This run uses the IHP SG13G2 PDK with a modified .lib file. The gates' delay, capacitance and power values were changed, so the results differ from those of the original IHP SG13G2. The other PDK files (.lef, .gds, wire RC) are unchanged.

## src/rtl/pulse_gen_pkg.sv

```systemverilog
// Purpose: shared types and default sizes for the multi-channel pulse generator.
// Contents:
//   DEF_N_CH  - default number of pulse channels
//   DEF_CNT_W - default width of period, high-time and burst counters
//   state_t   - controller FSM states (IDLE, RUN, DONE)
package pulse_gen_pkg;

  localparam int DEF_N_CH  = 2;
  localparam int DEF_CNT_W = 16;

  typedef enum logic [1:0] {
    ST_IDLE = 2'd0,
    ST_RUN  = 2'd1,
    ST_DONE = 2'd2
  } state_t;

endpackage

```

## src/rtl/pulse_gen_ch.sv

```systemverilog
// Purpose: one pulse channel. Holds the shadow copy of its high time and
// enable, compares the shared phase against the high time, and registers the
// gated source level onto the output.
// Ports:
//   i_clk, i_rst - clock and synchronous active-high reset
//   i_load       - capture i_high_cnt / i_en into the shadow registers
//   i_run        - controller is in RUN; output is forced low otherwise
//   i_phase      - shared phase counter (0..period-1)
//   i_high_cnt   - requested high time in cycles
//   i_en         - requested channel enable
//   i_src        - level source gated onto the output
//   o_pulse      - registered gated pulse
module pulse_gen_ch
  import pulse_gen_pkg::*;
#(
  parameter int CNT_W = DEF_CNT_W
) (
  input  logic             i_clk,
  input  logic             i_rst,
  input  logic             i_load,
  input  logic             i_run,
  input  logic [CNT_W-1:0] i_phase,
  input  logic [CNT_W-1:0] i_high_cnt,
  input  logic             i_en,
  input  logic             i_src,
  output logic             o_pulse
);

  logic [CNT_W-1:0] r_high;
  logic             r_en;
  logic             r_pulse;
  logic             w_gate;

  // The gate uses only the shadow copy, so a new high time set mid-period
  // cannot disturb the period already in progress. A high time of zero
  // never opens the gate; one at or above the period keeps it open.
  assign w_gate = r_en && (i_phase < r_high);

  // Shadow registers reload only when the controller says so (run start or
  // period wrap). The output register adds the single cycle of latency
  // between the phase value and the visible pulse.
  always_ff @(posedge i_clk) begin
    if (i_rst) begin
      r_high  <= '0;
      r_en    <= 1'b0;
      r_pulse <= 1'b0;
    end else begin
      if (i_load) begin
        r_high <= i_high_cnt;
        r_en   <= i_en;
      end
      r_pulse <= i_run & w_gate & i_src;
    end
  end

  assign o_pulse = r_pulse;

endmodule

```

## src/rtl/pulse_gen_multi.sv

```systemverilog
// Purpose: multi-channel pulse generator with a shared period counter,
// continuous or burst operation and per-channel duty.
// Ports:
//   wb_clk_i, wb_rst_i - clock and synchronous active-high reset
//   start_i, stop_i    - begin generation / end at next period boundary
//   mode_i             - 0 continuous, 1 burst
//   period_i           - period length in cycles
//   burst_len_i        - number of periods in burst mode
//   high_cnt_i         - per-channel high time, channel k at [k*CNT_W +: CNT_W]
//   ch_en_i, src_i     - per-channel enable and level source
//   pulse_o            - registered gated pulse outputs
//   busy_o, done_o     - in RUN / one-cycle completion pulse
//   cfg_err_o          - one-cycle pulse when a start is rejected
module pulse_gen_multi
  import pulse_gen_pkg::*;
#(
  parameter int N_CH  = DEF_N_CH,
  parameter int CNT_W = DEF_CNT_W
) (
  input  logic                  wb_clk_i,
  input  logic                  wb_rst_i,
  input  logic                  start_i,
  input  logic                  stop_i,
  input  logic                  mode_i,
  input  logic [CNT_W-1:0]      period_i,
  input  logic [CNT_W-1:0]      burst_len_i,
  input  logic [N_CH*CNT_W-1:0] high_cnt_i,
  input  logic [N_CH-1:0]       ch_en_i,
  input  logic [N_CH-1:0]       src_i,
  output logic [N_CH-1:0]       pulse_o,
  output logic                  busy_o,
  output logic                  done_o,
  output logic                  cfg_err_o
);

  localparam logic [CNT_W-1:0] ONE = CNT_W'(1);

  state_t           r_state;
  state_t           w_next_state;
  logic [CNT_W-1:0] r_phase;
  logic [CNT_W-1:0] r_burst_cnt;
  logic [CNT_W-1:0] r_period;
  logic [CNT_W-1:0] r_burst_len;
  logic             r_mode;
  logic             r_stop_pend;
  logic             r_cfg_err;

  logic w_cfg_ok;
  logic w_wrap;
  logic w_stop_seen;
  logic w_burst_end;
  logic w_accept;
  logic w_reject;
  logic w_run;
  logic w_load;

  assign w_cfg_ok    = (period_i != '0) && !(mode_i && (burst_len_i == '0));
  assign w_wrap      = (r_phase == (r_period - ONE));
  assign w_stop_seen = r_stop_pend | stop_i;
  assign w_burst_end = r_mode && (r_burst_cnt == (r_burst_len - ONE));
  assign w_run       = (r_state == ST_RUN);
  assign w_load      = w_accept | (w_run & w_wrap);

  // Next-state logic. A start together with stop is treated as no request
  // at all, so it neither starts a run nor flags a config error. Leaving RUN
  // only ever happens on a wrap, which guarantees whole periods.
  always_comb begin
    w_next_state = r_state;
    w_accept     = 1'b0;
    w_reject     = 1'b0;
    case (r_state)
      ST_IDLE: begin
        if (start_i && !stop_i) begin
          if (w_cfg_ok) begin
            w_accept     = 1'b1;
            w_next_state = ST_RUN;
          end else begin
            w_reject = 1'b1;
          end
        end
      end
      ST_RUN: begin
        if (w_wrap && (w_stop_seen || w_burst_end)) begin
          w_next_state = ST_DONE;
        end
      end
      ST_DONE: begin
        w_next_state = ST_IDLE;
      end
      default: begin
        w_next_state = ST_IDLE;
      end
    endcase
  end

  // State register; reset drops straight to IDLE so a run aborted by reset
  // never passes through DONE.
  always_ff @(posedge wb_clk_i) begin
    if (wb_rst_i) begin
      r_state <= ST_IDLE;
    end else begin
      r_state <= w_next_state;
    end
  end

  // Run datapath: period/mode/burst length are frozen at run start, the
  // phase counter wraps every period, and a stop request seen mid-period is
  // remembered until the wrap that honours it.
  always_ff @(posedge wb_clk_i) begin
    if (wb_rst_i) begin
      r_phase     <= '0;
      r_burst_cnt <= '0;
      r_period    <= '0;
      r_burst_len <= '0;
      r_mode      <= 1'b0;
      r_stop_pend <= 1'b0;
      r_cfg_err   <= 1'b0;
    end else begin
      r_cfg_err <= w_reject;
      if (w_accept) begin
        r_period    <= period_i;
        r_burst_len <= burst_len_i;
        r_mode      <= mode_i;
        r_phase     <= '0;
        r_burst_cnt <= '0;
        r_stop_pend <= 1'b0;
      end else if (w_run) begin
        if (w_wrap) begin
          r_phase     <= '0;
          r_burst_cnt <= r_burst_cnt + ONE;
          r_stop_pend <= 1'b0;
        end else begin
          r_phase <= r_phase + ONE;
          if (stop_i) begin
            r_stop_pend <= 1'b1;
          end
        end
      end else begin
        r_phase     <= '0;
        r_stop_pend <= 1'b0;
      end
    end
  end

  // One channel instance per output; they share the phase counter and the
  // load strobe so all duty updates line up on the same period boundary.
  for (genvar k = 0; k < N_CH; k++) begin : g_ch
    pulse_gen_ch #(
      .CNT_W(CNT_W)
    ) u_ch (
      .i_clk      (wb_clk_i),
      .i_rst      (wb_rst_i),
      .i_load     (w_load),
      .i_run      (w_run),
      .i_phase    (r_phase),
      .i_high_cnt (high_cnt_i[k*CNT_W +: CNT_W]),
      .i_en       (ch_en_i[k]),
      .i_src      (src_i[k]),
      .o_pulse    (pulse_o[k])
    );
  end

  assign busy_o    = w_run;
  assign done_o    = (r_state == ST_DONE);
  assign cfg_err_o = r_cfg_err;

endmodule

```

## config.mk

```make
export PLATFORM = ihp-sg13g2
export DESIGN_NAME = pulse_gen_multi
export DESIGN_NICKNAME = d
export VERILOG_FILES = /design/src/rtl/pulse_gen_pkg.sv /design/src/rtl/pulse_gen_ch.sv /design/src/rtl/pulse_gen_multi.sv
export SDC_FILE = /design/constraint.sdc
export NUM_CORES = 1
export LEC_CHECK = 0
export ABC_AREA = 1
export ABC_CLOCK_PERIOD_IN_PS = 3900
export BUFFER_PORTS_ARGS = -buffer_cell sg13g2_buf_2
export CAP_MARGIN = 20
export CORE_ASPECT_RATIO = 0.8
export CORE_MARGIN = 18
export CORE_UTILIZATION = 50
export DETAILED_ROUTE_END_ITERATION = 8
export LIB_FILES = /design/modified/sg13g2_stdcell_typ_1p20V_25C.lib
export MAX_ROUTING_LAYER = Metal4
export PLACE_DENSITY_LB_ADDON = 0.12
export SYNTH_ARGS = -nofsm -noshare
export SYNTH_HDL_FRONTEND = slang
export SYNTH_HIERARCHICAL = 1
export SYNTH_SLANG_ARGS = --single-unit
```

## constraint.sdc

```tcl
create_clock -name wb_clk_i -period 3.9 [get_ports wb_clk_i]
set_input_delay 0.39 -clock wb_clk_i [delete_from_list [all_inputs] [get_ports wb_clk_i]]
set_output_delay 0.39 -clock wb_clk_i [all_outputs]
set_load 0.03 [all_outputs]
```

## ihp-sg13g2_excerpts/config.mk

```make
# From ihp-sg13g2/config.mk (excerpt)
# The design's config.mk overrides what is set with ?=.
export DONT_USE_CELLS += \
sg13g2_lgcp_1 \
sg13g2_sighold \
sg13g2_slgcp_1 \
sg13g2_dfrbp_2
export IO_PLACER_V ?= Metal2
export IO_PLACER_H ?= Metal3
export CORE_MARGIN ?= 17.5
export PLACE_DENSITY ?= 0.65
export MIN_ROUTING_LAYER    ?= Metal2
export MAX_ROUTING_LAYER    ?= Metal5
```

## ihp-sg13g2_excerpts/tech.lef

```lef
# From ihp-sg13g2/lef/sg13g2_tech.lef (excerpt)
LAYER Metal1
  TYPE ROUTING ;
  DIRECTION HORIZONTAL ;
  PITCH 0.42 ;
  WIDTH 0.16 ;
END Metal1
LAYER Metal2
  TYPE ROUTING ;
  DIRECTION VERTICAL ;
  PITCH 0.48 ;
  WIDTH 0.20 ;
END Metal2
LAYER Metal3
  TYPE ROUTING ;
  DIRECTION HORIZONTAL ;
  PITCH 0.42 ;
  WIDTH 0.20 ;
END Metal3
LAYER Metal4
  TYPE ROUTING ;
  DIRECTION VERTICAL ;
  PITCH 0.48 ;
  WIDTH 0.20 ;
END Metal4
LAYER Metal5
  TYPE ROUTING ;
  DIRECTION HORIZONTAL ;
  PITCH 0.42 ;
  WIDTH 0.20 ;
END Metal5
# From ihp-sg13g2/lef/sg13g2_stdcell.lef (excerpt)
SITE CoreSite
  CLASS CORE ;
  SIZE 0.48 BY 3.78 ;
END CoreSite
```

## ihp-sg13g2_excerpts/setRC.tcl

```tcl
# From ihp-sg13g2/setRC.tcl (excerpt)
# kohm/um and pF/um, for estimates until the routed wires are extracted.
set_layer_rc -layer Metal2 -resistance 2.53519E-03 -capacitance 1.69121E-04
set_layer_rc -layer Metal3 -resistance 1.54329E-03 -capacitance 1.82832E-04
set_layer_rc -layer Metal4 -resistance 6.31424E-04 -capacitance 1.66454E-04
set_layer_rc -layer Metal5 -resistance 6.84051E-04 -capacitance 8.57431E-05
set_wire_rc -signal -resistance 2.07259E-03 -capacitance 1.73072E-04
set_wire_rc -clock -resistance 2.48603E-03 -capacitance 1.44812E-04
```

## ihp-sg13g2_excerpts/modified/cells.lib

```liberty
/* Modified .lib (not the original IHP SG13G2 values) */
/* Excerpt of the modified library that the flow read. It holds, for a selection of cell families,
   the type with the most total area after synthesis of run 1. It also covers part of the worst
   setup path after layout of run 1. Delay tables are given for some arcs of that path, cut to the
   rows and columns near its slews and loads. Of an arc's conditions, only those that set its delay
   on the path are kept. Further tables are examples, with their first few index points only. Other
   cells, attributes and tables are omitted. */
/* /design/modified/sg13g2_stdcell_typ_1p20V_25C.lib (modified) */
library (sg13g2_stdcell_typ_1p20V_25C) {
  delay_model : table_lookup;
  capacitive_load_unit (1,pf);
  leakage_power_unit : "1pW";
  time_unit : "1ns";
  voltage_unit : "1V";
  input_threshold_pct_fall : 50;
  input_threshold_pct_rise : 50;
  nom_voltage : 1.2;
  output_threshold_pct_fall : 50;
  output_threshold_pct_rise : 50;
  slew_lower_threshold_pct_fall : 20;
  slew_lower_threshold_pct_rise : 20;
  slew_upper_threshold_pct_fall : 80;
  slew_upper_threshold_pct_rise : 80;
  power_lut_template (POWER_7x7ds1) {
    variable_1 : input_transition_time;
    variable_2 : total_output_net_capacitance;
  }
  lu_table_template (TIMING_DELAY_7x7ds1) {
    variable_1 : input_net_transition;
    variable_2 : total_output_net_capacitance;
  }
  power_lut_template (passive_POWER_7x1ds1) {
    variable_1 : input_transition_time;
  }
  cell (sg13g2_a21oi_1) {
    area : 9.072;
    cell_leakage_power : 228.954;
    pin (Y) {
      direction : "output";
      function : "!((A1*A2)+B1)";
      timing () {
        related_pin : "B1";
        timing_sense : negative_unate;
        timing_type : combinational;
        when : "(A1 * !A2)";
        cell_fall (TIMING_DELAY_7x7ds1) {
          index_1 ("0.174, 0.3294");
          index_2 ("0.001, 0.0234, 0.039");
          values ( \
            "0.0884714, 0.24648, 0.316866", \
            "0.112196, 0.328742, 0.418895" \
          );
        }
      }
    }
    pin (A1) {
      direction : "input";
      capacitance : 0.00388796;
      rise_capacitance : 0.00385184;
      fall_capacitance : 0.00392408;
    }
    pin (A2) {
      direction : "input";
      capacitance : 0.00393384;
      rise_capacitance : 0.00399361;
      fall_capacitance : 0.00387408;
    }
    pin (B1) {
      direction : "input";
      capacitance : 0.00371299;
      rise_capacitance : 0.00380395;
      fall_capacitance : 0.00362205;
    }
  }
  cell (sg13g2_and4_1) {
    area : 14.5152;
    cell_leakage_power : 366.101;
    pin (X) {
      direction : "output";
      function : "(A*B*C*D)";
      timing () {
        related_pin : "A";
        timing_sense : positive_unate;
        timing_type : combinational;
        cell_rise (TIMING_DELAY_7x7ds1) {
          index_1 ("0.0186, 0.0966, 0.174");
          index_2 ("0.001, 0.0234, 0.039");
          values ( \
            "0.145642, 0.251712, 0.310039", \
            "0.184141, 0.291089, 0.349312", \
            "0.215584, 0.323706, 0.382317" \
          );
        }
      }
    }
    pin (A) {
      direction : "input";
      capacitance : 0.00329398;
      rise_capacitance : 0.0032754;
      fall_capacitance : 0.00331256;
    }
    pin (B) {
      direction : "input";
      capacitance : 0.00346915;
      rise_capacitance : 0.00351706;
      fall_capacitance : 0.00342122;
    }
    pin (C) {
      direction : "input";
      capacitance : 0.00346275;
      rise_capacitance : 0.00352361;
      fall_capacitance : 0.0034019;
    }
    pin (D) {
      direction : "input";
      capacitance : 0.00347382;
      rise_capacitance : 0.00354779;
      fall_capacitance : 0.00339983;
    }
  }
  cell (sg13g2_buf_1) {
    area : 7.2576;
    cell_leakage_power : 208.499;
    pin (X) {
      direction : "output";
      function : "A";
    }
    pin (A) {
      direction : "input";
      capacitance : 0.00233129;
      rise_capacitance : 0.00236151;
      fall_capacitance : 0.00230107;
    }
  }
  cell (sg13g2_buf_2) {
    area : 9.072;
    pin (X) {
      direction : "output";
      function : "A";
      timing () {
        related_pin : "A";
        timing_sense : positive_unate;
        timing_type : combinational;
        cell_fall (TIMING_DELAY_7x7ds1) {
          index_1 ("0.0966, 0.174");
          index_2 ("0.001, 0.0468");
          values ( \
            "0.109008, 0.179367", \
            "0.135724, 0.208216" \
          );
        }
      }
    }
    pin (A) {
      direction : "input";
      capacitance : 0.00269784;
      rise_capacitance : 0.00274289;
      fall_capacitance : 0.00265279;
    }
  }
  cell (sg13g2_dfrbpq_1) {
    area : 48.9888;
    cell_leakage_power : 1158.87;
    pin (Q) {
      direction : "output";
      function : "IQ";
    }
    pin (CLK) {
      direction : "input";
      capacitance : 0.00368367;
      rise_capacitance : 0.00394924;
      fall_capacitance : 0.00337385;
      internal_power () {
        rise_power (passive_POWER_7x1ds1) {
          index_1 ("0.0186, 0.0966, 0.174");
          values ( \
            "0.0101631, 0.00980766, 0.00983195" \
          );
        }
      }
    }
    pin (D) {
      direction : "input";
      capacitance : 0.00188809;
      rise_capacitance : 0.00187467;
      fall_capacitance : 0.00190153;
    }
    pin (RESET_B) {
      direction : "input";
      capacitance : 0.00676526;
      rise_capacitance : 0.00677846;
      fall_capacitance : 0.00675425;
    }
    ff (IQ,IQN) {
      clear : "RESET_B'";
      clocked_on : "CLK";
      next_state : "D";
    }
  }
  cell (sg13g2_dfrbpq_2) {
    area : 50.8032;
    pin (Q) {
      direction : "output";
      function : "IQ";
      timing () {
        related_pin : "CLK";
        timing_sense : non_unate;
        timing_type : rising_edge;
        cell_fall (TIMING_DELAY_7x7ds1) {
          index_1 ("0.0186, 0.0966");
          index_2 ("0.001, 0.0468");
          values ( \
            "0.175136, 0.240627", \
            "0.214592, 0.280008" \
          );
        }
      }
    }
    pin (CLK) {
      direction : "input";
      capacitance : 0.00369615;
      rise_capacitance : 0.00396216;
      fall_capacitance : 0.00338579;
    }
    pin (D) {
      direction : "input";
      capacitance : 0.00189296;
      rise_capacitance : 0.00187973;
      fall_capacitance : 0.00190621;
    }
    pin (RESET_B) {
      direction : "input";
      capacitance : 0.00682386;
      rise_capacitance : 0.00683764;
      fall_capacitance : 0.00681238;
    }
    ff (IQ,IQN) {
      clear : "RESET_B'";
      clocked_on : "CLK";
      next_state : "D";
    }
  }
  cell (sg13g2_inv_1) {
    area : 5.4432;
    cell_leakage_power : 76.8639;
    pin (Y) {
      direction : "output";
      function : "!(A)";
    }
    pin (A) {
      direction : "input";
      capacitance : 0.00341227;
      rise_capacitance : 0.00347385;
      fall_capacitance : 0.00335069;
    }
  }
  cell (sg13g2_inv_2) {
    area : 7.2576;
    pin (Y) {
      direction : "output";
      function : "!(A)";
      timing () {
        related_pin : "A";
        timing_sense : negative_unate;
        timing_type : combinational;
        cell_fall (TIMING_DELAY_7x7ds1) {
          index_1 ("0.0186, 0.0966, 0.174");
          index_2 ("0.001, 0.0468");
          values ( \
            "0.02457, 0.101767", \
            "0.0485897, 0.166494", \
            "0.0610063, 0.21469" \
          );
        }
      }
    }
    pin (A) {
      direction : "input";
      capacitance : 0.00675311;
      rise_capacitance : 0.00687392;
      fall_capacitance : 0.00663229;
    }
  }
  cell (sg13g2_nand2_1) {
    area : 7.2576;
    cell_leakage_power : 96.6823;
    pin (Y) {
      direction : "output";
      function : "!(A*B)";
    }
    pin (A) {
      direction : "input";
      capacitance : 0.00279935;
      rise_capacitance : 0.00283981;
      fall_capacitance : 0.00275889;
    }
    pin (B) {
      direction : "input";
      capacitance : 0.00288878;
      rise_capacitance : 0.00300315;
      fall_capacitance : 0.00277439;
    }
  }
  cell (sg13g2_nand4_1) {
    area : 10.8864;
    pin (Y) {
      direction : "output";
      function : "!(A*B*C*D)";
      timing () {
        related_pin : "A";
        timing_sense : negative_unate;
        timing_type : combinational;
        cell_fall (TIMING_DELAY_7x7ds1) {
          index_1 ("0.0966, 0.174");
          index_2 ("0.001, 0.0234");
          values ( \
            "0.141582, 0.458152", \
            "0.172895, 0.514666" \
          );
        }
      }
    }
    pin (A) {
      direction : "input";
      capacitance : 0.0027849;
      rise_capacitance : 0.0028154;
      fall_capacitance : 0.00275439;
    }
    pin (B) {
      direction : "input";
      capacitance : 0.00292003;
      rise_capacitance : 0.00301377;
      fall_capacitance : 0.00282628;
    }
    pin (C) {
      direction : "input";
      capacitance : 0.0029382;
      rise_capacitance : 0.00304427;
      fall_capacitance : 0.00283213;
    }
    pin (D) {
      direction : "input";
      capacitance : 0.00290936;
      rise_capacitance : 0.00302763;
      fall_capacitance : 0.0027911;
    }
  }
  cell (sg13g2_nor2_1) {
    area : 7.2576;
    cell_leakage_power : 174.969;
    pin (Y) {
      direction : "output";
      function : "!(A+B)";
      internal_power () {
        related_pin : "B";
        rise_power (POWER_7x7ds1) {
          index_1 ("0.0186, 0.0966");
          index_2 ("0.001, 0.0234");
          values ( \
            "0.00223291, 0.00265055", \
            "0.00214952, 0.00239736" \
          );
        }
      }
    }
    pin (A) {
      direction : "input";
      capacitance : 0.00297987;
      rise_capacitance : 0.00295194;
      fall_capacitance : 0.0030078;
    }
    pin (B) {
      direction : "input";
      capacitance : 0.00286068;
      rise_capacitance : 0.00293291;
      fall_capacitance : 0.00278843;
    }
  }
  cell (sg13g2_nor3_2) {
    area : 16.3296;
    pin (Y) {
      direction : "output";
      function : "!(A+B+C)";
      timing () {
        related_pin : "C";
        timing_sense : negative_unate;
        timing_type : combinational;
        cell_rise (TIMING_DELAY_7x7ds1) {
          index_1 ("0.0186, 0.0966");
          index_2 ("0.001, 0.0468");
          values ( \
            "0.0675949, 0.370148", \
            "0.10151, 0.412945" \
          );
        }
      }
    }
    pin (A) {
      direction : "input";
      capacitance : 0.0056445;
      rise_capacitance : 0.00558003;
      fall_capacitance : 0.00570896;
    }
    pin (B) {
      direction : "input";
      capacitance : 0.00563676;
      rise_capacitance : 0.00563515;
      fall_capacitance : 0.00563837;
    }
    pin (C) {
      direction : "input";
      capacitance : 0.00546041;
      rise_capacitance : 0.00562829;
      fall_capacitance : 0.00529253;
    }
  }
  cell (sg13g2_o21ai_1) {
    area : 9.072;
    cell_leakage_power : 169.698;
    pin (Y) {
      direction : "output";
      function : "!((A1+A2)*B1)";
      timing () {
        related_pin : "A2";
        timing_sense : negative_unate;
        timing_type : combinational;
        cell_rise (TIMING_DELAY_7x7ds1) {
          index_1 ("0.0966, 0.174, 0.3294");
          index_2 ("0.001, 0.0234");
          values ( \
            "0.142394, 0.408227", \
            "0.175838, 0.464608", \
            "0.224088, 0.569417" \
          );
        }
      }
    }
    pin (A1) {
      direction : "input";
      capacitance : 0.00407958;
      rise_capacitance : 0.00419166;
      fall_capacitance : 0.00396749;
    }
    pin (A2) {
      direction : "input";
      capacitance : 0.00404213;
      rise_capacitance : 0.00426832;
      fall_capacitance : 0.00381593;
    }
    pin (B1) {
      direction : "input";
      capacitance : 0.00388365;
      rise_capacitance : 0.00399254;
      fall_capacitance : 0.00377476;
    }
  }
  cell (sg13g2_tiehi) {
    area : 7.2576;
    cell_leakage_power : 70.8406;
    pin (L_HI) {
      direction : "output";
      function : "1";
    }
  }
  cell (sg13g2_xnor2_1) {
    area : 14.5152;
    cell_leakage_power : 331.104;
    pin (Y) {
      direction : "output";
      function : "!(A^B)";
      timing () {
        related_pin : "A";
        timing_sense : non_unate;
        timing_type : combinational;
        cell_fall (TIMING_DELAY_7x7ds1) {
          index_1 ("0.0966, 0.174");
          index_2 ("0.001, 0.0234");
          values ( \
            "0.112648, 0.263578", \
            "0.140075, 0.310114" \
          );
        }
      }
      internal_power () {
        related_pin : "B";
        rise_power (POWER_7x7ds1) {
          index_1 ("0.0186, 0.0966");
          index_2 ("0.001, 0.0234, 0.039");
          values ( \
            "0.00835239, 0.00831768, 0.00812819", \
            "0.00799834, 0.00816388, 0.00812365" \
          );
        }
      }
    }
    pin (A) {
      direction : "input";
      capacitance : 0.00517205;
      rise_capacitance : 0.00520258;
      fall_capacitance : 0.00514151;
    }
    pin (B) {
      direction : "input";
      capacitance : 0.00468125;
      rise_capacitance : 0.00470084;
      fall_capacitance : 0.00466165;
    }
  }
}
```

# results with the modified .lib
Word level (Yosys, flattened, before mapping)
Index checks and enable logic that the tools add are counted.

operators by class
  $add $sub $neg = 4
  multipliers = 0
  divide/modulo/power cells = 0
  $lt $le $gt $ge = 2
  equality and inequality tests = 7
  shifts and indexed selects = 0
  muxes and demuxes = 8
  bitwise logic cells = 10
  reductions and logical operators = 18

operators with widths
  cell                                                 number
  adder 16 x 1 -> 16 bit (second input constant)       2
  == test 16 bit                                       2
  < comparator 16 bit                                  2
  subtractor 16 x 1 -> 16 bit (second input constant)  2
  logical NOT 16 bit                                   1
  nonzero test 16 bit                                  1
  logical AND 1 bit                                    7
  two-way mux 2 bit                                    3
  inequality test 2 bit (second input constant)        3
  AND 1 bit                                            5
  two-way mux 1 bit                                    4
  case mux 2 bit (2 select lines)                      1
  OR reduction 4 bit                                   1
  NOT 1 bit                                            3
  AND reduction 3 bit                                  1
  OR reduction 3 bit                                   1
  == test 2 x 1 -> 1 bit (second input constant)       1
  == test 2 bit (second input constant)                1
  logical NOT 1 bit                                    2
  logical NOT 2 bit                                    1
  OR 1 bit                                             2
  AND reduction 2 bit                                  1
  OR reduction 2 bit                                   1
  logical OR 1 bit                                     1

storage, ports and cells
  register bits after elaboration = 105
  latch bits = 0
  bits in writable memories = 0
  ROM bits = 0
  input port bits = 73
  memories kept = 0

Longest topological paths before layout
Gate-level depths: netlist of run 1.

  depth in word-level cells = 8
  gate-level depth with buffers = 23
  depth with buffers taken out = 22

Modules after synthesis
The synthesis of run 1 kept the hierarchy.

modules (own cells, without submodules)
  module           instances  cells each  area each (um^2)  sequential area each (um^2)
  pulse_gen_multi  1          524         7,611.4           3,380.2
  pulse_gen_ch     2          136         1,973.9           881.8

Least setup slack after synthesis of run 1
OpenSTA, ideal clock, no wires.

  path type = reg2reg
  start point = register r_period[1]
  end point = register g_ch[0].u_ch.r_high[0]
  data arrival time = 3,846 ps
  data required time = 3,754 ps
  setup slack = -92 ps
  cell stages (with the launch flop) = 18
  buffers on the path = 4
  period minus slack after synthesis = 3,992 ps
  path through = dfrbpq_1 -> nor2_2 -> nand4_1 -> nor3_2 -> nand3_1 -> nor3_2 -> nand3_1 -> nor3_2 -> xnor2_1 -> nor3_2 -> nand3_1 -> buf_4 -> buf_8 -> o21ai_1 -> inv_1 -> buf_1 -> buf_1 -> a21oi_1

between the ends
  longest elaborated chain between the ends = 4

RTL lines
  what                         line                    text
  start: declaration           pulse_gen_multi.sv:42   logic [CNT_W-1:0] r_period;
  start signal: assignment     pulse_gen_multi.sv:121  r_period <= period_i;
  subtractor 16 x 1 -> 16 bit  pulse_gen_multi.sv:58   assign w_wrap = (r_phase == (r_period - ONE));
  == test 16 bit               pulse_gen_multi.sv:58
  AND 1 bit                    pulse_gen_multi.sv:62   assign w_load = w_accept | (w_run & w_wrap);
  OR 1 bit                     pulse_gen_multi.sv:62
  via w_load                   pulse_gen_multi.sv:55   logic w_load;
  end signal: assignment       pulse_gen_ch.sv:49      r_high <= i_high_cnt;
  end: declaration             pulse_gen_ch.sv:29      logic [CNT_W-1:0] r_high;

The timed path passes the listed nets, and every way through them passes these cells.
A chain may end at the register's enable or synchronous reset.

Worst setup path in the final report of run 1
Same ends and word-level chain as after synthesis.

Use of the excerpt's cells after synthesis of run 1
cells by type
  cell type         number  area (um^2)
  dfrbpq_1          105     5,143.8
  xnor2_1           66      958.0
  nor2_1            104     754.8
  nand2_1           91      660.4
  o21ai_1           70      635.0
  inv_1             101     549.8
  nor3_2            25      408.2
  a21oi_1           37      335.7
  buf_1             18      130.6
  nand4_1           3       32.7
  inv_2             4       29.0
  tiehi             3       21.8
  and4_1            1       14.5
  other types (17)  168     1,884.9
  all cells         796     11,559.2

Slew, load and delay along the final worst setup path of run 1
Loads are pin plus wire capacitance. Wire resistance can move a delay away from a plain table lookup.

start of the path
  path type = reg2reg
  clock arrival at the launching flip-flop = 0.3452 ns

arcs
  cell type  pins    transitions  wire delay to the input (ns)  slew at the input (ns)  fanout  output load (pF)  arc delay (ns)
  dfrbpq_2   CLK->Q  rise->fall   0.0000                        0.0350                  4       0.0218            0.2131
  nor2_2     A->Y    fall->rise   0.0002                        0.0483                  3       0.0177            0.1461
  nand4_1    A->Y    rise->fall   0.0002                        0.1354                  1       0.0035            0.1936
  buf_1      A->X    fall->fall   0.0000                        0.1565                  2       0.0126            0.1464
  nor3_2     B->Y    fall->rise   0.0002                        0.0566                  2       0.0088            0.1630
  nand3_1    A->Y    rise->fall   0.0001                        0.1340                  1       0.0031            0.1567
  buf_1      A->X    fall->fall   0.0000                        0.1177                  2       0.0108            0.1296
  nor3_2     C->Y    fall->rise   0.0002                        0.0495                  4       0.0147            0.1725
  nand3_1    A->Y    rise->fall   0.0001                        0.1834                  1       0.0035            0.1805
  buf_2      A->X    fall->fall   0.0000                        0.1362                  4       0.0214            0.1543
  nor3_2     B->Y    fall->rise   0.0004                        0.0531                  2       0.0130            0.1891
  xnor2_1    A->Y    rise->fall   0.0001                        0.1685                  1       0.0073            0.1853
  nor3_2     B->Y    fall->rise   0.0001                        0.1071                  2       0.0078            0.1790
  nand3_1    A->Y    rise->fall   0.0001                        0.1386                  2       0.0076            0.2117
  o21ai_1    A2->Y   fall->rise   0.0001                        0.1764                  1       0.0034            0.2070
  buf_2      A->X    rise->rise   0.0000                        0.1910                  2       0.0166            0.1640
  inv_2      A->Y    rise->fall   0.0002                        0.0558                  5       0.0254            0.0870
  buf_1      A->X    fall->fall   0.0006                        0.0723                  8       0.0380            0.1836
  o21ai_1    A2->Y   fall->rise   0.0006                        0.1377                  1       0.0081            0.2480
  a21oi_1    B1->Y   rise->fall   0.0001                        0.2030                  1       0.0024            0.1033

at the end point
  data arrival time = 3.7623 ns
  data required time = 4.1026 ns
  setup slack = 0.3403 ns

# results with the modified .lib
==> out/results.ini, run 1 <==
[power_and_ir_drop]
finalPower_mw = 2.62
p_leak_nw = 839
power_density_nw_per_um2 = 186
peakVddDrop_mv = 5.66

[final_layout]
fin_area_sq_um = 14100
n_antenna_cell = 0
fin_cells = 1036
fin_nets = 1096
area_growth_pct = 22.1
drive_gt1_share_pct = 22.1

[timing]
fin_ws_ns = 0.340
slew_viol_final = 0
timing.final.crit_share_pct = 91.3
timing.final.crit_period_ns = 3.56
relSlewSlack_pct = 78.1
rsz0062_at_grt = false
tightest_slew_ns = 0.548
holdWs_ns = 0.297
setup_viol = 0
drv_fanout = 1
hold_viol = 0
final.setup_skew_ns = 0.00532
fmax_mhz = 281

[global_routing]
grt_first_pass_wirelength_mm = 32.0
grt_pass1_vias = 5617
gr-usage-all-layers_pct = 10.7
grt_max_degree = 17
antenna_found_initial = 0
grt_overflow = 0

[synth]
yosysTopAreaCell = dfrbpq_1
ys_seq_area_share_pct = 44.5
syn_inst = 796
synth_most_common_cell = dfrbpq_1
synth_area_sq_um = 11600
syn_avg_cell_area_sq_um = 14.5
synthFlopType = dfrbpq_1
ys_warn_count = 5
synth_cell_type_count = 30
ys_top_cells_by_area = dfrbpq_1 (44%), xnor2_1 (8.3%), nor2_1 (6.5%)
synth.top_cell.area_share_pct = 44.5
yosys_register_bits = 105
synth_common_cells = dfrbpq_1 (105), nor2_1 (104), inv_1 (101), nand2_1 (91), o21ai_1 (70)

[detailed_routing]
wl_metal3_mm = 8.93
final_antenna_net_count = 0
drc = 0
first_iter_violations = 169
drt-total-wl_mm = 19.3
avgViaCountPerCell = 4.97
wl_per_cell_microns = 18.6
firstDrtPassIters = 4
vias = 5145
wl_metal4_microns = 316
route.layer.metal2.wl_mm = 10.0

[place]
dp_hpwl_mm = 15.6
place.gp.congestion = 0.636
pre_cts_slack_ns = -0.240
io_buffers = 77
dpl.cell_count = 995
place_area_sq_um = 13100

[floorplanning]
rows = 35
core_sq_um = 22400
boundaryPins = 78
die_height_microns = 172
die_width_microns = 206
die_area_sq_um = 35400
nWellTaps = 0
initial_core_util_pct = 51.6

[cts]
clk_latency_ns = 0.35
cts_htree_levels = 4
cts_sinks = 105
path_clk_slew_ns = 0.04
clockRootBuffer = buf_8
numCtsBuffers = 17
cts_buffer_depth = 2
cts_tree = built

[status]
violations = fanout limit
status = finished with violations

[worst_setup_path]
cp.required_ns = 4.10
crit_type = flip-flop to flip-flop
cp_max_fo = 8
crit_arrival_ns = 3.76
start_kind = flip-flop
worstSetupEndpointType = flip-flop

[worst_hold_path]
hp-class = input pin to flip-flop

[flow_run]
cap_violations = 0

[final cells by class]
class	count	area, sq um
fill	1216	8300
multi-input combinational	547	5480
sequential	105	5150
timing repair buffer	128	1080
clock buffer	32	909
tie	105	762
inverter	119	735
[kinds of logic (layout without fill, tap and decap cells)]
| group | count (synthesis) | after routing | share of synthesized area, % |
|---|---|---|---|
| and+or+nand+nor | 360 | 360 | 29.0 |
| buffers and inverters | 141 | 279 | 8.12 |
| AOI/OAI and AO/OA | 117 | 117 | 9.40 |
| DFF | 105 | 105 | 44.5 |
| xor gates and xnor gates | 70 | 70 | 8.79 |
| other | 3 | 105 | 0.188 |
[repair_timing]
action                     in CTS  in global routing
cloned                          0                  0
pin swaps                       2                  8
setup buffers                   2                  7
setup endpoints to repair      36                 47
gates resized for setup         0                  9
hold buffers                    0                  0
[worst paths after layout]
check | startpoint | end | slack, ns | cells past startpoint
max | r_period[1]$_SDFFE_PP0P_ | g_ch[0].u_ch/r_high[0]$_SDFFE_PP0P_ | 0.34 | 19
min | burst_len_i[3] | r_burst_len[3]$_SDFFE_PP0P_ | 0.30 | 3
max reg2reg | r_period[1]$_SDFFE_PP0P_ | g_ch[0].u_ch/r_high[0]$_SDFFE_PP0P_ | 0.34 | 19
min reg2reg | g_ch[0].u_ch/r_high[0]$_SDFFE_PP0P_ | g_ch[0].u_ch/r_high[0]$_SDFFE_PP0P_ | 0.38 | 2
[where the power goes]
group / switching (mW) / internal (mW)
combinational: 0.160 / 0.118
sequential: 0.0187 / 1.39
clock: 0.367 / 0.571
[placed cells by master, fill, tap and decap left out, drive strengths merged]
cell / count
buf: 160
nor2: 127
inv: 119
tiehi: 105
dfrbpq: 105
nand2: 97
o21ai: 70
xnor2: 66
nor3: 57
nor2b: 51
a21oi: 39
nor4: 12
nand3: 8
a22oi: 8
xor2: 4
nand4: 3
nand2b: 2
and4: 1
and3: 1
and2: 1
[routing by layer]
metal / vias to the layer above / share of wire, % / GRT usage (%)
Metal1: 2953 / - / -
Metal2: 2145 / 52 / 18.0
Metal4: 0 / 1.6 / 0
Metal5: - / 0 / -
Metal3: 47 / 46 / 13.3
[flip-flops by register name, indices dropped and copies added, names as in the netlist]
name,cells
r_period,16
g_ch.u_ch/r_high,32
r_phase,16
r_state,2
g_ch.u_ch/o_pulse,2
cfg_err_o,1
g_ch.u_ch/r_en,2
r_stop_pend,1
r_mode,1
r_burst_cnt,16
r_burst_len,16
[per-stage QoR]
| stage | TNS (ns) | utilization (%) |
|---|---|---|
| 6_report | 0 | 63.0 |
| 5_1_grt | 0 | 63.0 |
| 4_1_cts | 0 | 62.6 |
| 3_5_place_dp | -5.43 | 58.4 |
| 3_3_place_gp | -0.287 | 58.4 |
| 2_1_floorplan | -0.676 | - |
[critical path: stages (launching register included)]
cell      delay, ns
dfrbpq_2       0.21
nor2_2         0.15
nand4_1        0.19
buf_1          0.15
nor3_2         0.16
nand3_1        0.16
buf_1          0.13
nor3_2         0.17
nand3_1        0.18
buf_2          0.15
nor3_2         0.19
xnor2_1        0.19
nor3_2         0.18
nand3_1        0.21
o21ai_1        0.21
buf_2          0.16
inv_2          0.09
buf_1          0.18
o21ai_1        0.25
a21oi_1        0.10
Power figures use the tool's default switching activity.
==> run 2, diff against run 1 <==
Settings changed: SYNTH_HIERARCHICAL 1 to default.
# results with the modified .lib
==> run 2 against run 1 <==
Effect of this change:
- the run still ends with fanout limit unresolved
- register-to-register slack lost 0.03 ns
- utilization grew 0.57 points
- power shrank 1.0%
- fmax shrank 0.82%
- clock skew shrank 0.00064 ns
- final cell count shrank 4.3%
- sequential power is essentially flat
- worst hold slack lost 0.0090 ns
- count of clock-buffer cells in the layout shrank 8
- synthesized cell count shrank 4.0%
- die area shrank 3.5%
- critical path depth grew 1
==> out/results.ini, run 2 <==
[place]
dp_hpwl_mm = 16.9
place.gp.congestion = 0.643
pre_cts_slack_ns = -0.103
place_area_sq_um = 12600
io_buffers = 77

[global_routing]
grt_max_degree = 17
grt_first_pass_wirelength_mm = 34.0
grt_overflow = 0
antenna_found_initial = 0
gr-usage-all-layers_pct = 11.7
grt_pass1_vias = 5527

[synth]
yosys_register_bits = 105
synthFlopType = dfrbpq_1
synth_most_common_cell = nor2_1
ys_top_cells_by_area = dfrbpq_1 (47%), nor2_1 (8.5%), nor3_1 (7.5%)
synth_area_sq_um = 11100
synth_cell_type_count = 27
ys_seq_area_share_pct = 46.5
synth.top_cell.area_share_pct = 46.5
yosysTopAreaCell = dfrbpq_1
ys_warn_count = 1
synth_common_cells = nor2_1 (130), dfrbpq_1 (105), inv_1 (91), nor3_1 (91), nand2_1 (71)
syn_inst = 764
syn_avg_cell_area_sq_um = 14.5

[timing]
fmax_mhz = 279
drv_fanout = 1
slew_viol_final = 0
tightest_slew_ns = 0.377
setup_viol = 0
hold_viol = 0
timing.final.crit_period_ns = 3.59
fin_ws_ns = 0.311
timing.final.crit_share_pct = 92.0
final.setup_skew_ns = 0.00468
relSlewSlack_pct = 85.0

[floorplanning]
nWellTaps = 0
initial_core_util_pct = 52.0
die_height_microns = 169
rows = 34
boundaryPins = 78
core_sq_um = 21300
die_width_microns = 202
die_area_sq_um = 34200

[detailed_routing]
final_antenna_net_count = 0
vias = 5234
wl_per_cell_microns = 20.8
drt-total-wl_mm = 20.6
avgViaCountPerCell = 5.28
drc = 0
wl_metal4_microns = 490
firstDrtPassIters = 5
first_iter_violations = 269
wl_metal3_mm = 9.33
route.layer.metal2.wl_mm = 10.8

[cts]
numCtsBuffers = 17
cts_htree_levels = 4
clockRootBuffer = buf_8
cts_buffer_depth = 2
cts_sinks = 105
postCtsHoldBufs = 0
path_clk_slew_ns = 0.04
cts_tree = built
clk_latency_ns = 0.34

[worst_setup_path]
crit_arrival_ns = 3.78
cp_max_fo = 8
cp.required_ns = 4.09
worstSetupEndpointType = flip-flop
crit_type = flip-flop to flip-flop
start_kind = flip-flop

[final_layout]
largest_reg_flops = 32
final_cell_mix = nor2_1 (125), dfrbpq_1 (105), tiehi (105)
regMostFlops = g_ch.u_ch.r_high
final_common_cell = nor2_1
fin_nets = 1059
area_growth_pct = 22.3
n_antenna_cell = 0
fin_area_sq_um = 13500
drive_gt1_share_pct = 16.4

[power_and_ir_drop]
power_density_nw_per_um2 = 192
finalPower_mw = 2.59
peakVddDrop_mv = 7.00
p_leak_nw = 787

[status]
status = finished with violations
violations = fanout limit

[worst_hold_path]
hp-class = input pin to flip-flop

[flow_run]
cap_violations = 0

## run 2: changes by cell type after synthesis, moves of 10 or more
cell and change:
o21ai_1 -23, inv_4 -14, xnor2_1 -10, inv_1 -10, nor2b_2 -35, nand2_1 -20, a21oi_1 -22, nor3_1 +59
nor2_1 +26
## run 2: cell families after synthesis
group | synth area share, %
compound gates | 6.33
xor+xnor | 8.14
buf+inv | 7.30
flops | 46.5
other cells | 0.0656
simple gates | 31.6
## run 2: worst max-delay path: stages, from the launching register on
cell and delay [ns]:
dfrbpq_1 0.23, nor2_2 0.14, nand3_1 0.18, buf_2 0.14
nor3_2 0.17, nand3_1 0.20, buf_2 0.14, nor3_2 0.17
nand3_1 0.20, buf_2 0.15, nor2_1 0.10, xnor2_1 0.20
xnor2_1 0.23, inv_1 0.16, nand2_1 0.13, nor3_2 0.08
nor2_1 0.19, buf_8 0.15, buf_1 0.25, nor2_2 0.11
nor3_2 0.12
## run 2: timing repair
| item | CTS | global route |
|---|---|---|
| gates cloned | 0 | 0 |
| pin swaps | 1 | 4 |
| setup buffers | 2 | 6 |
| setup endpoints to repair | 19 | 66 |
| gates resized for setup | 0 | 9 |
| hold endpoints to repair | 0 | 0 |
## run 2: power by group
group          total (mW)  internal (mW)  switching (mW)
sequential           1.41           1.39          0.0236
clock               0.914          0.552           0.361
combinational       0.270          0.117           0.152
## run 2: cell type report
class                      instances  area [sq um]
clock buffer                      24           851
fill                            1150          7760
inverter                          91           495
multi-input combinational        534          5130
sequential                       105          5140
tie                              105           762
timing repair buffer             132          1140
## run 2: path summary, 6_finish.rpt
| kind | cells past startpoint | endpoint | slack (ns) | start |
|---|---|---|---|---|
| max | 20 | g_ch[0].u_ch.r_en$_SDFFE_PP0P_ | 0.31 | r_period[1]$_SDFFE_PP0P_ |
| min | 3 | g_ch[1].u_ch.r_high[10]$_SDFFE_PP0P_ | 0.29 | high_cnt_i[26] |
| max reg2reg | 20 | g_ch[0].u_ch.r_en$_SDFFE_PP0P_ | 0.31 | r_period[1]$_SDFFE_PP0P_ |
| min reg2reg | 1 | r_phase[0]$_SDFF_PP0_ | 0.33 | r_phase[0]$_SDFF_PP0_ |
## run 2: through the flow
stage / utilization (%) / TNS (ns) / hold WS [ns] / cells
3_3_place_gp: 59.1 / 0 / 0.333 / 959
4_1_cts: 63.1 / 0 / 0.265 / 985
6_report: 63.5 / 0 / 0.288 / 991
2_1_floorplan: - / 0 / 0.298 / 868
3_5_place_dp: 59.1 / -0.400 / 0.331 / 959
5_1_grt: 63.5 / -0.0423 / 0.261 / 991
## run 2: layer usage
layer,vias to the layer above,part of all wire (%),track usage (%)
Metal3,103,45,13.8
Metal1,2881,-,-
Metal2,2250,52,20.7
Metal4,0,2.4,0.119
Metal5,-,0,-
==> run 3, diff against run 2 <==
Settings changed: ABC_AREA 1 to default, SYNTH_HIERARCHICAL from default to 1.
# results with the modified .lib
==> run 3 against run 2 <==
Effect of this change:
- register-to-register slack gained 0.14 ns
- worst hold slack lost 0.031 ns
- global-route usage grew 0.45 points
- setup slack gained 0.14 ns
- the flow still finishes with violations (fanout limit)
- count of clock-buffer cells in the layout is the same
- die area up 4.3%
- fmax increased by 4.0%
- largest cell class is now multi-input gates
- utilization decreased by 2.1 points
==> out/results.ini, run 3 <==
[status]
status = finished with violations
violations = fanout limit

[final_layout]
drive_gt1_share_pct = 14.2
fin_nets = 1010
fillers = 1169
multi_input_area_sq_um = 5810
seqCellArea_sq_um = 5140
area_growth_pct = 18.8
final_util_pct = 61.4
fin_area_sq_um = 13800
largest_reg_flops = 32
final_cell_mix = dfrbpq_1 (105), tiehi (105), buf_2 (82)
regMostFlops = g_ch.u_ch/r_high
n_antenna_cell = 0

[worst_hold_path]
min-delay-start = wb_rst_i
hold_depth = 2
hp-class = input pin to flip-flop
worstHoldEndpoint = g_ch[1].u_ch/r_high[12]$_SDFFE_PP0P_

[detailed_routing]
drc = 0
firstDrtPassIters = 4
vias = 5249
avgViaCountPerCell = 5.57
first_iter_violations = 243
drt-total-wl_mm = 22.5
final_antenna_net_count = 0
wl_per_cell_microns = 23.9

[worst_setup_path]
crit_arrival_ns = 3.64
crit_family = simple AND/OR/NAND/NOR gates
r2r_slack_ns = 0.45
worstPathCellList = nor4_2 > and3_2 > xnor2_1 > a221oi_1 > nor4_2 > nand3_1 > nand2_1 > buf_1 > buf_1 > buf_1 > buf_1 > nand2_1 > a21oi_1
crit_type = flip-flop to flip-flop
path_common_cell = buf_1
crit_path_max_incr_delay_ns = 0.39
reg2reg_depth = 13
worstSetupEndpointType = flip-flop
slowest_stage = nor4_2
cp.required_ns = 4.09
cp_max_fo = 8
path_buf_inv = 4
crit-reg2reg-launch = r_period[4]$_SDFFE_PP0P_
start_kind = flip-flop
r2r_end = g_ch[1].u_ch/r_high[6]$_SDFFE_PP0P_

[synth]
synth_common_cells = dfrbpq_1 (105), a21oi_1 (61), nand2b_1 (59), nor2b_1 (56), nand2_1 (55)
yosys_register_bits = 105
ys_seq_area_share_pct = 44.2
synth-xor-area-share_pct = 5.73
synth.top_cell.area_share_pct = 44.2
yosys.area_share.simple_pct = 26.4
synth_area_sq_um = 11600
syn_inst = 727
ys_warn_count = 5
synth_compound_area_share_pct = 10.4
synthFlopType = dfrbpq_1
ys_top_cells_by_area = dfrbpq_1 (44%), mux2_1 (6.7%), a21oi_1 (4.8%)
syn_avg_cell_area_sq_um = 16.0
yosysTopAreaCell = dfrbpq_1
synth_comb_area_leader = simple AND/OR/NAND/NOR gates
yosys-mux-area-fraction_pct = 7.21
synth_most_common_cell = dfrbpq_1
synth_cell_type_count = 40

[timing]
timing.final.crit_period_ns = 3.45
drv_fanout = 1
timing.final.crit_share_pct = 88.4
relSlewSlack_pct = 76.2
fin_ws_ns = 0.451
final.setup_skew_ns = 0.00528
fmax_mhz = 290
slew_viol_final = 0
hold_viol = 0
fin_setup_tns_ns = 0
tightest_slew_ns = 0.597
rsz0062_at_grt = false
setup_viol = 0

[floorplanning]
initial_core_util_pct = 51.7
die_width_microns = 207
die_area_sq_um = 35700
boundaryPins = 78
die_height_microns = 173
rows = 35
core_sq_um = 22500
nWellTaps = 0

[cts]
cts_buffer_depth = 2
cts_htree_levels = 4
path_clk_slew_ns = 0.04
cts_sinks = 105
clockRootBuffer = buf_8
postCtsHoldBufs = 0
numCtsBuffers = 17
clk_latency_ns = 0.34
cts_tree = built

[power_and_ir_drop]
p_leak_nw = 869
netSwitchingFraction_pct = 20.2
peakVddDrop_mv = 7.55
power_frac_seq_pct = 55.0
p_int_mw = 2.03
pwr-share-clk_pct = 36.0
power_density_nw_per_um2 = 184
power_frac_comb_pct = 9.1
p_switching_mw = 0.513

[place]
place.gp.congestion = 0.641
io_buffers = 77
place_area_sq_um = 13000
dp_hpwl_mm = 18.3
pre_cts_slack_ns = 0.282

[global_routing]
grt_first_pass_wirelength_mm = 36.0
gr-usage-all-layers_pct = 12.2
grt_max_degree = 17
grt_overflow = 0
antenna_found_initial = 0
grt_pass1_vias = 5713

[flow_run]
cap_violations = 0

[run 3: cell types whose count changed after synthesis, sizes merged, moves of 16 or more]
cell and delta:
a21oi +47, nand2 -17, nor4 +16, mux2 +46, nand2b +48, nor3 -102, nor2b +39, xnor2 -31
nor2 -104, inv -56
[run 3: power by group through the flow]
stage / combinational, mW / sequential, mW / clock (mW)
floorplan: 0.174 / 1.41 / 0
global placement: 0.219 / 1.41 / 0
CTS: 0.226 / 1.40 / 0.933
global route: 0.255 / 1.40 / 0.976
finish: 0.231 / 1.40 / 0.916
detailed placement: 0.225 / 1.42 / 0
[run 3: metal layers]
layer / up-vias / wire length (microns) / track usage, %
Metal5: - / 0 / -
Metal4: 0 / 487 / 0
Metal3: 88 / 11100 / 15.7
Metal2: 2280 / 10900 / 19.8
Metal1: 2881 / - / -
[run 3: cell type report]
| class | instances | area share [%] |
|---|---|---|
| timing repair buffer | 129 | 7.84 |
| clock buffer | 24 | 6.15 |
| multi-input combinational | 544 | 41.9 |
| tie | 105 | 5.51 |
| inverter | 35 | 1.40 |
| sequential | 105 | 37.2 |
[run 3: worst max-delay path by stage]
| stage | from | slack [ns] | cells after the start | endpoint |
|---|---|---|---|---|
| 3_3_place_gp | r_period[1]$_SDFFE_PP0P_ | 0.49 | 14 | g_ch[1].u_ch/r_high[6]$_SDFFE_PP0P_ |
| 2_1_floorplan | r_period[4]$_SDFFE_PP0P_ | 1.01 | 12 | g_ch[0].u_ch/r_high[1]$_SDFFE_PP0P_ |
| 4_1_cts | r_period[8]$_SDFFE_PP0P_ | 0.26 | 13 | g_ch[1].u_ch/r_high[5]$_SDFFE_PP0P_ |
| 3_5_place_dp | r_period[8]$_SDFFE_PP0P_ | 0.28 | 13 | g_ch[1].u_ch/r_high[5]$_SDFFE_PP0P_ |
| 6_report | r_period[4]$_SDFFE_PP0P_ | 0.45 | 13 | g_ch[1].u_ch/r_high[6]$_SDFFE_PP0P_ |
| 5_1_grt | r_period[4]$_SDFFE_PP0P_ | 0.01 | 13 | g_ch[1].u_ch/r_high[6]$_SDFFE_PP0P_ |
[run 3: kinds of logic after synthesis]
group / count (synthesis)
simple gates: 329
other cells: 3
mux: 46
xor+xnor: 46
buf+inv: 75
flops: 105
compound gates: 123
[run 3: per-stage QoR]
stage | hold slack (ns) | instances | total power [mW]
after detailed placement | 0.405 | 915 | 1.64
after global placement | 0.399 | 915 | 1.63
final | 0.257 | 942 | 2.55
after CTS | 0.241 | 939 | 2.56
after floorplan | 0.378 | 829 | 1.58
after global routing | 0.252 | 942 | 2.63
[run 3: repair_timing]
action | 4_1_cts | 5_1_grt
setup buffers | 0 | 3
setup endpoints to repair | 0 | 8
resized for setup | 0 | 1
